--- src/rtl/seq_pkg.sv ---
// Shared definitions for the sequence monitor: the tracked value table, FSM encoding and sizes.
package seq_pkg;

    localparam int unsigned SYNC_LEN = 2;
    localparam int unsigned ERRCNT_W = 8;
    localparam logic [1:0]  SC_LAST  = 2'(SYNC_LEN - 1);

    typedef enum logic [1:0] {
        StHunt    = 2'd0,
        StSync    = 2'd1,
        StLocked  = 2'd2,
        StSuspect = 2'd3
    } state_e;

    // Value expected at each position of the 8-step cycle.
    function automatic logic [3:0] seq_at(input logic [2:0] i);
        logic [3:0] v;
        unique case (i)
            3'd0: v = 4'd4;
            3'd1: v = 4'd5;
            3'd2: v = 4'd14;
            3'd3: v = 4'd3;
            3'd4: v = 4'd6;
            3'd5: v = 4'd12;
            3'd6: v = 4'd11;
            default: v = 4'd13;
        endcase
        return v;
    endfunction

endpackage

--- src/rtl/seq_index.sv ---
// Combinational inverse of the sequence table: value -> {member, position}.
module seq_index
    import seq_pkg::*;
(
    input  logic [3:0] val,
    output logic       member,
    output logic [2:0] idx
);

    always_comb begin
        member = 1'b1;
        idx    = 3'd0;
        case (val)
            4'd4:    idx = 3'd0;
            4'd5:    idx = 3'd1;
            4'd14:   idx = 3'd2;
            4'd3:    idx = 3'd3;
            4'd6:    idx = 3'd4;
            4'd12:   idx = 3'd5;
            4'd11:   idx = 3'd6;
            4'd13:   idx = 3'd7;
            default: member = 1'b0;
        endcase
    end

endmodule

--- src/rtl/seq_monitor.sv ---
// Tracks a cyclic 8-value counter sequence, locks after consecutive in-order samples and
// flags/counts ordering errors once locked.
module seq_monitor
    import seq_pkg::*;
(
    input  logic                C,
    input  logic                R,
    input  logic [3:0]          D,
    input  logic                V,
    output logic [2:0]          IDX,
    output logic [3:0]          NEXT,
    output logic                LOCK,
    output logic                ERR,
    output logic [ERRCNT_W-1:0] ERRCNT
);

    state_e              state_q, state_d;
    logic [1:0]          sc_q, sc_d;
    logic [2:0]          idx_q, idx_d;
    logic [3:0]          next_q, next_d;
    logic                lock_q, lock_d;
    logic                err_q, err_d;
    logic [ERRCNT_W-1:0] cnt_q, cnt_d;

    logic       d_member;
    logic [2:0] d_idx;
    logic [2:0] idx_inc;
    logic       correct;

    seq_index u_seq_index (
        .val    (D),
        .member (d_member),
        .idx    (d_idx)
    );

    assign idx_inc = idx_q + 3'd1;
    assign correct = (D == seq_at(idx_inc));

    always_comb begin
        state_d = state_q;
        sc_d    = sc_q;
        idx_d   = idx_q;
        err_d   = 1'b0;
        cnt_d   = cnt_q;
        if (V) begin
            unique case (state_q)
                StHunt: begin
                    if (d_member) begin
                        state_d = StSync;
                        idx_d   = d_idx;
                        sc_d    = 2'd0;
                    end
                end
                StSync: begin
                    if (correct) begin
                        idx_d = idx_inc;
                        sc_d  = sc_q + 2'd1;
                        if (sc_q == SC_LAST) state_d = StLocked;
                    end else if (d_member) begin
                        idx_d = d_idx;
                        sc_d  = 2'd0;
                    end else begin
                        state_d = StHunt;
                        idx_d   = 3'd0;
                        sc_d    = 2'd0;
                    end
                end
                StLocked: begin
                    // Flywheel: advance even on a miss so a single glitch does not lose phase.
                    idx_d = idx_inc;
                    if (!correct) begin
                        err_d   = 1'b1;
                        state_d = StSuspect;
                    end
                end
                default: begin
                    if (correct) begin
                        idx_d   = idx_inc;
                        state_d = StLocked;
                    end else begin
                        err_d   = 1'b1;
                        idx_d   = 3'd0;
                        sc_d    = 2'd0;
                        state_d = StHunt;
                    end
                end
            endcase
        end
        if (err_d && (cnt_q != '1)) cnt_d = cnt_q + 1'b1;
        next_d = (state_d == StHunt) ? 4'd0 : seq_at(idx_d + 3'd1);
        lock_d = (state_d == StLocked) || (state_d == StSuspect);
    end

    always_ff @(posedge C or posedge R) begin
        if (R) begin
            state_q <= StHunt;
            sc_q    <= 2'd0;
            idx_q   <= 3'd0;
            next_q  <= 4'd0;
            lock_q  <= 1'b0;
            err_q   <= 1'b0;
            cnt_q   <= '0;
        end else begin
            state_q <= state_d;
            sc_q    <= sc_d;
            idx_q   <= idx_d;
            next_q  <= next_d;
            lock_q  <= lock_d;
            err_q   <= err_d;
            cnt_q   <= cnt_d;
        end
    end

    assign IDX    = idx_q;
    assign NEXT   = next_q;
    assign LOCK   = lock_q;
    assign ERR    = err_q;
    assign ERRCNT = cnt_q;

endmodule

--- config.mk ---
export PLATFORM = asap7
export DESIGN_NAME = seq_monitor
export DESIGN_NICKNAME = d
export VERILOG_FILES = /design/src/rtl/seq_pkg.sv /design/src/rtl/seq_index.sv /design/src/rtl/seq_monitor.sv
export SDC_FILE = /design/constraint.sdc
export NUM_CORES = 1
export LEC_CHECK = 0
export BUFFER_PORTS_ARGS = -buffer_cell BUFx2_ASAP7_75t_R
export CAP_MARGIN = 20
export CORE_ASPECT_RATIO = 0.7
export CORE_MARGIN = 1.2
export CORE_UTILIZATION = 30
export CORNER = BC
export DETAILED_ROUTE_END_ITERATION = 7
export GPL_ROUTABILITY_DRIVEN = 1
export PLACE_DENSITY_LB_ADDON = 0.08
export SETUP_SLACK_MARGIN = 2.0
export SYNTH_ARGS = -nofsm -noshare
export SYNTH_HDL_FRONTEND = slang
export SYNTH_SLANG_ARGS = --single-unit
--- constraint.sdc ---
# times in ps, capacitances in fF
create_clock -name C -period 335 [get_ports C]
set_clock_uncertainty 10 [all_clocks]
set_input_delay 16.75 -clock C [delete_from_list [all_inputs] [get_ports C]]
set_output_delay 16.75 -clock C [all_outputs]
set_load 3 [all_outputs]
==> results.json, run 1 <==
{
  "final.period_utilization": 0.863,
  "postCtsResizedCells": 0,
  "cp.required_ps": 349,
  "syn_area_per_cell_um2": 0.132,
  "whs_ps": 3.67,
  "synth_top_area_share": 0.367,
  "rows": 25,
  "rsz0062_at_grt": "no",
  "syn_to_final_growth_pct": 17.3,
  "routed_wl_um": 398,
  "ys.flop_type": "DFFASRHQNx1",
  "cp_max_fo": 11,
  "die_h_um": 9.34,
  "track_usage": 0.0443,
  "total_power_mw": 0.278,
  "dr.first_iter.drc_count": 53,
  "cts.sinks": 20,
  "setup-tns-final_ps": 0,
  "worstMarginPinSlew_ps": 127,
  "numCtsBuffers": 3,
  "slew_violations": 0,
  "drc": 0,
  "clk_pin_slew_ps": 26,
  "dp.cells": 241,
  "synthesis.instances": 157,
  "grt_pass1_wl_um": 661,
  "ys_ff_latch": 20,
  "clk_latency_ps": 35,
  "crit_cells": 8,
  "cts_tree": "built",
  "path_cells": "XNOR2x1 > AND4x1 > AO221x1 > OA21x2 > OR4x1 > OR2x6 > OR4x1 > XNOR2x1",
  "fin_crit_ps": 289,
  "vdd.ir_drop.worst_uv": 2740,
  "firstDrtPassIters": 3,
  "crit_type": "flop to flop",
  "die_x_um": 12.3,
  "grt_max_degree": 21,
  "slowest_stage": "DFFASRHQNx1",
  "cts_max_path_buffers": 2,
  "r2r_slack_ps": 46,
  "htree_levels": 1,
  "core_um2": 66.3,
  "synthTopCellsByArea": "DFFASRHQNx1, XNOR2x2, INVx1",
  "synth_cell_types": 29,
  "reg2reg_depth": 8,
  "antenna_left": 0,
  "io_buffers": 23,
  "io_pins": 24,
  "synth_common_cells": "INVx1, DFFASRHQNx1, NAND2x1, OA21x2",
  "m3RoutedLength_um": 176,
  "fin_cells": 246,
  "die-area_um2": 115,
  "yosysTopAreaCell": "DFFASRHQNx1",
  "drive_above_1_share": 0.347,
  "crit_buf_inv": 0,
  "drt-wirelength-per-cell_um": 1.62,
  "cp_slowest_stage_delay_ps": 69,
  "wl_m2_um": 176,
  "cp-start-kind": "flop",
  "status": "complete, no violations",
  "power.leakage_nw": 13.3,
  "setup.worst_path.end_class": "flop",
  "async_flop_share": 1.00,
  "path_delay_family": "simple AND/OR/NAND/NOR gates",
  "diodes": 0,
  "max_cap_viol_count": 0,
  "p_per_area_mw_per_mm2": 11500,
  "setup_viol": 0,
  "initial_core_util": 0.311,
  "finalWorstSetupSlack_ps": 45.9,
  "synth_area_um2": 20.7,
  "synth-seq-area-share": 0.367,
  "synth_most_common_cell": "INVx1",
  "hold_viol": 0,
  "routed-wl-m4_um": 33,
  "post_drt_via_cell_ratio": 6.13,
  "place_congestion": 0.574,
  "hpwl_um": 314,
  "first_global_vias": 1401,
  "clock.fmax_mhz": 3460,
  "root_buffer": "BUFx2",
  "place_ws_ps": 49.0,
  "overflow": 0,
  "hp-class": "input port to flop",
  "yosysWarnings": 1,
  "cp.arrival_ps": 303,
  "num_vias": 1509,
  "layout.nets": 204,
  "slew_headroom": 0.604,
  "hold_depth": 3
}
[metrics by stage]
stage,area (µm²),utilization
floorplan,21.5,-
CTS,24.2,0.365
global placement,23.8,0.358
detailed placement,23.8,0.358
finish,24.2,0.365
global route,24.2,0.365
[tightest hold or removal path: cells and delay by family]
| family | cells | cell delay, ps |
|---|---|---|
| and+or+nand+nor | 2 | 25 |
| buffers and inverters | 1 | 20 |
[sequential cells by signal (all words and copies together), names as in the netlist]
name and flops:
IDX 3, LOCK 1, state_q 1, ERR 1, NEXT 4, sc_q 2, ERRCNT 8
[metal layers]
metal  vias up  track usage  part of all wire
M1         578            -                 -
M2         830        0.111              0.44
M3          83       0.0773              0.44
M4          18       0.0174             0.083
M5           0       0.0105             0.030
M6           0            0                 0
M7           -            0                 0
[placed cells by master, fill, tap and decap left out, types with 2 or more instances in the layout]
| cell | netlist | routed |
|---|---|---|
| AND2x2 | 8 | 8 |
| AND3x1 | 7 | 7 |
| AND4x1 | 8 | 8 |
| AND5x1 | 4 | 4 |
| AO221x1 | 2 | 2 |
| BUFx2 | 5 | 27 |
| DFFASRHQNx1 | 20 | 20 |
| INVx1 | 25 | 25 |
| INVx2 | 2 | 2 |
| NAND2x1 | 12 | 12 |
| NOR2x1 | 6 | 6 |
| OA211x2 | 4 | 4 |
| OA21x2 | 9 | 9 |
| OAI21x1 | 2 | 2 |
| OR2x2 | 3 | 3 |
| OR3x1 | 7 | 7 |
| OR4x1 | 6 | 6 |
| OR5x1 | 2 | 2 |
| TIEHIx1 | 1 | 20 |
| XNOR2x1 | 3 | 3 |
| XNOR2x2 | 8 | 8 |
| XOR2x2 | 3 | 3 |
[timing repair]
item,4_1_cts,5_1_grt
setup buffers,0,0
hold buffers,1,0
hold endpoints to repair,11,0
[report_power, final]
part	internal, mW	leakage (nW)	switching, mW
Combinational	0.0587	10.9	0.0628
Clock	0.0256	0.283	0.0285
Sequential	0.0841	2.16	0.0180
[logic make-up after synthesis]
group	share of synthesized area
and+or+nand+nor	0.294
buffers and inverters	0.109
other	0.00212
DFF	0.367
AOI/OAI and AO/OA	0.118
xor gates and xnor gates	0.111
[path summary, 6_finish.rpt]
kind                       startpoint   endpoint
max                            IDX[1]  ERRCNT[5]
min                                 V        ERR
max reg2reg                    IDX[1]  ERRCNT[5]
min reg2reg                 ERRCNT[7]  ERRCNT[7]
max in group asynchronous           R  ERRCNT[0]
min in group asynchronous           R  ERRCNT[4]
[area by class of cell]
cell class,count,area (µm²)
tie cells,20,0.875
clock buffers,4,0.394
fillers,338,42.1
multi-input cells,99,10.8
flip-flops and latches,20,7.58
inverters,28,1.30
well taps,50,1.46
repair buffers,25,1.84
Note: power is estimated with default switching activity, not from simulation.
==> run 2: changes to the inputs <==
BUFFER_PORTS_ARGS = -buffer_cell BUFx4_ASAP7_75t_R   (was -buffer_cell BUFx2_ASAP7_75t_R)
GPL_TIMING_DRIVEN = 0   (was default)
==> results.json, run 2 (synthesis results as in run 1) <==
{
  "status": "complete, no violations",
  "vdd.ir_drop.worst_uv": 2900,
  "drive_above_1_share": 0.366,
  "diodes": 0,
  "clock.fmax_mhz": 3550,
  "die-area_um2": 115,
  "setup-tns-final_ps": 0,
  "routed_wl_um": 388,
  "clk_latency_ps": 35,
  "place_congestion": 0.558,
  "hold_viol": 0,
  "numCtsBuffers": 3,
  "m3RoutedLength_um": 170,
  "slew_violations": 0,
  "p_per_area_mw_per_mm2": 11200,
  "io_buffers": 22,
  "post_drt_via_cell_ratio": 5.89,
  "total_power_mw": 0.284,
  "regArea_um2": 7.58,
  "hold_buffers": 0,
  "die_x_um": 12.3,
  "clockPowerShare": 0.150,
  "overflow": 0,
  "max_cap_viol_count": 0,
  "cts.sinks": 20,
  "routed-wl-m4_um": 22,
  "die_h_um": 9.34,
  "power.leakage_nw": 14.7,
  "placed_area_um2": 25.2,
  "drt-wirelength-per-cell_um": 1.54,
  "p_int_mw": 0.173,
  "finalWorstSetupSlack_ps": 53.0,
  "multiInputGateArea_um2": 10.8,
  "fin_area_um2": 25.5,
  "antenna_left": 0,
  "fin_crit_ps": 282,
  "reg2reg_to": "ERRCNT[5]",
  "rsz0062_at_grt": "no",
  "crit_type": "flop to flop",
  "grt_max_degree": 21,
  "htree_levels": 1,
  "r2r_slack_ps": 53,
  "clk_pin_slew_ps": 27,
  "power_frac_comb": 0.525,
  "rows": 25,
  "drc": 0,
  "cp-start-kind": "flop",
  "syn_to_final_growth_pct": 23.4,
  "seqPwrFrac": 0.326,
  "worstMarginPinSlew_ps": 122,
  "fin_cells": 252,
  "wl_m2_um": 180,
  "fillers": 362,
  "core_um2": 66.3,
  "hpwl_um": 307,
  "slew_headroom": 0.619,
  "largest_reg_flops": 8,
  "cp.arrival_ps": 297,
  "num_vias": 1484,
  "layout.nets": 210,
  "dr.first_iter.drc_count": 27,
  "initial_core_util": 0.311,
  "cp_max_fo": 10,
  "final.period_utilization": 0.842,
  "cp.required_ps": 350,
  "cts_max_path_buffers": 2,
  "p_switching_mw": 0.111,
  "p_sw_frac": 0.391,
  "place_ws_ps": 56.2,
  "postCtsResizedCells": 0,
  "final_common_cell": "INVx1",
  "dp.cells": 248,
  "setup_viol": 0,
  "reg2reg_depth": 9,
  "r2r_start": "IDX[2]",
  "track_usage": 0.0430,
  "layout_common_cells": "INVx1, BUFx4, DFFASRHQNx1, TIEHIx1, NAND2x1",
  "postCtsSetupBuffers": 0,
  "cts_tree": "built",
  "grt_pass1_wl_um": 654,
  "hp-class": "input port to async pin",
  "topRoutingLayerUsed": "M5",
  "firstDrtPassIters": 2,
  "startpoint": "IDX[2]",
  "setup.worst_path.end_class": "flop",
  "io_pins": 24,
  "root_buffer": "BUFx2",
  "first_global_vias": 1472
}
[run 2: cell count changes in the layout (fill, tap and decap cells not counted)]
cell	delta
BUFx4	+22
BUFx2	-19
BUFx6f	+4
BUFx3	-1
BUFx8	-1
INVx3	+1
[run 2: metrics by stage]
stage	hold slack, ps	util
after global routing	5.05	0.384
final	1.54	0.384
after CTS	2.73	0.384
after detailed placement	30.3	0.380
after floorplan	19.8	-
after global placement	30.1	0.380
[run 2: layout make-up]
class                      count  share of cell area
multi-input combinational     99               0.423
sequential                    20               0.297
timing repair buffer          22              0.0881
tap                           50              0.0572
inverter                      28              0.0509
buffer                         9              0.0372
tie                           20              0.0343
clock buffer                   3             0.00858
clock inverter                 1             0.00286
[run 2: power groups by stage]
stage	clock network [mW]	logic [mW]	registers (mW)
after global placement	0	0.150	0.0950
after CTS	0.0445	0.150	0.0928
after floorplan	0	0.116	0.0940
after global routing	0.0475	0.157	0.0938
final	0.0426	0.149	0.0926
after detailed placement	0	0.150	0.0950
[run 2: how the worst max path moves through the flow]
stage | endpoint | slack (ps) | cells after the start
finish | ERRCNT[5] | 53 | 9
global route | ERRCNT[5] | 46 | 9
CTS | ERRCNT[5] | 53 | 9
detailed placement | ERRCNT[5] | 56 | 9
global placement | ERRCNT[5] | 56 | 9
floorplan | ERRCNT[5] | 68 | 9
[run 2: worst max-delay path: stages (launching register included)]
cell	delay, ps
DFFASRHQNx1	60
AND2x2	25
AND4x1	13
AO221x1	24
OA21x2	20
BUFx6f	16
OR4x1	36
OR2x6	24
OR4x1	30
XNOR2x1	10
[run 2: layer usage]
layer	vias to the layer above	GRT usage
M6	0	0
M4	21	0.0164
M1	589	-
M3	49	0.0752
M2	825	0.106
M5	0	0.0130
M7	-	0
==> run 3: changes to the inputs <==
clock period = 253 ps   (was 335 ps; I/O delays follow)
==> results.json, run 3 (synthesis results as in run 1) <==
{
  "status": "complete, but fails checks",
  "violations": "hold timing, setup timing",
  "seqPwrFrac": 0.296,
  "layout.nets": 227,
  "p_per_area_mw_per_mm2": 15200,
  "syn_to_final_growth_pct": 32.4,
  "finalWorstSetupSlack_ps": -15.4,
  "vdd.ir_drop.worst_uv": 4980,
  "rsz0062_at_grt": "yes",
  "power.leakage_nw": 16.7,
  "cp-start-kind": "flop",
  "htree_levels": 1,
  "final.period_utilization": 1.06,
  "hold_viol": 5,
  "gr-usage-m4": 0.0185,
  "setup.worst_path.end_class": "flop",
  "clk_pin_slew_ps": 24,
  "setup_viol": 12,
  "slew_violations": 0,
  "grt_max_degree": 21,
  "fin_area_um2": 27.4,
  "placed_area_um2": 25.2,
  "root_buffer": "BUFx2",
  "clk_latency_ps": 34,
  "initial_core_util": 0.311,
  "io_pins": 24,
  "hold_buffers": 0,
  "track_usage": 0.0439,
  "multiInputGateArea_um2": 11.0,
  "cp_max_fo": 7,
  "whs_ps": -0.137,
  "die-area_um2": 115,
  "fin_crit_ps": 268,
  "die_x_um": 12.3,
  "clock.fmax_mhz": 3730,
  "clockPowerShare": 0.167,
  "p_switching_mw": 0.151,
  "postLayoutCoreUtil": 0.412,
  "worstMarginPinSlew_ps": 125,
  "p_int_mw": 0.263,
  "overflow": 0,
  "crit_type": "flop to flop",
  "io_buffers": 22,
  "place_congestion": 0.558,
  "dr.first_iter.drc_count": 28,
  "drc": 0,
  "grt_pass1_wl_um": 662,
  "hpwl_um": 317,
  "max_cap_viol_count": 0,
  "cts.sinks": 20,
  "first_global_vias": 1460,
  "final_common_cell": "INVx1",
  "die_h_um": 9.34,
  "fin_cells": 269,
  "cp.required_ps": 265,
  "layout_common_cells": "INVx1, BUFx4, DFFASRHQNx1, TIEHIx1, BUFx3",
  "dp.cells": 248,
  "drive_above_1_share": 0.425,
  "drt-wirelength-per-cell_um": 1.54,
  "slew_headroom": 0.609,
  "use_m3": 0.0771,
  "regArea_um2": 7.58,
  "p_sw_frac": 0.365,
  "rows": 25,
  "largest_reg_flops": 8,
  "fillers": 383,
  "cp.arrival_ps": 280,
  "antenna_left": 0,
  "grt_use_m2": 0.109,
  "power_frac_comb": 0.537,
  "numCtsBuffers": 3,
  "diodes": 0,
  "routed_wl_um": 414,
  "post_drt_via_cell_ratio": 5.71,
  "top_usage_layer": "M2",
  "cts_tree": "built",
  "num_vias": 1537,
  "hp-class": "input port to async pin",
  "cts_max_path_buffers": 2,
  "firstDrtPassIters": 3,
  "core_um2": 66.3,
  "setup-tns-final_ps": -91.4
}
[run 3: repair_timing]
item / CTS / global route
endpoints found under the setup margin: 9 / 14
gates resized for setup: 1 / 2
pin swaps: 8 / 4
cloned: 0 / 1
setup buffers: 6 / 10
[run 3: routing by layer]
layer  vias to the layer above  routed length, µm
M4                          17                 27
M3                          52                177
M1                         625                  -
M5                           0                 13
M2                         843                194
M7                           -                  0
M6                           0                  0
[run 3: stage by stage]
step,setup slack [ps],total power [mW]
after global routing,-19.7,0.433
after floorplan,-13.2,0.278
after CTS,-16.3,0.399
after detailed placement,-26.4,0.325
final,-15.4,0.414
after global placement,-26.0,0.324
[run 3: final cells by class]
cell class,instances,share of cell area
flip-flops and latches,20,0.277
repair buffers,39,0.138
multi-input cells,99,0.403
well taps,50,0.0533
clock buffers,4,0.0144
tie cells,20,0.0320
plain buffers,9,0.0346
inverters,28,0.0474
[run 3: final timing paths]
kind	from	endpoint	slack, ps	cells after the start
max	IDX[2]	ERRCNT[6]	-15	9
min	R	NEXT[2]	-0.1	2
max reg2reg	IDX[2]	ERRCNT[6]	-15	9
min reg2reg	ERRCNT[7]	ERRCNT[7]	31	1
max in group asynchronous	R	ERRCNT[0]	211	2
min in group C	V	sc_q[1]	10	4
[run 3: power by group through the flow]
stage | sequential [mW] | combinational, mW | clock [mW]
after floorplan | 0.124 | 0.153 | 0
after global placement | 0.126 | 0.198 | 0
after detailed placement | 0.126 | 0.199 | 0
after CTS | 0.123 | 0.204 | 0.0715
after global routing | 0.124 | 0.233 | 0.0757
final | 0.123 | 0.223 | 0.0692
[run 3: critical path, cell delays in order, from the launching register on]
cell and delay [ps]:
DFFASRHQNx1 58, AND2x2 25, AND4x1 12, AO221x1 24, OA21x2 20, BUFx6f 15, OR4x1 30, BUFx3 17
OR3x1 21, XNOR2x2 21
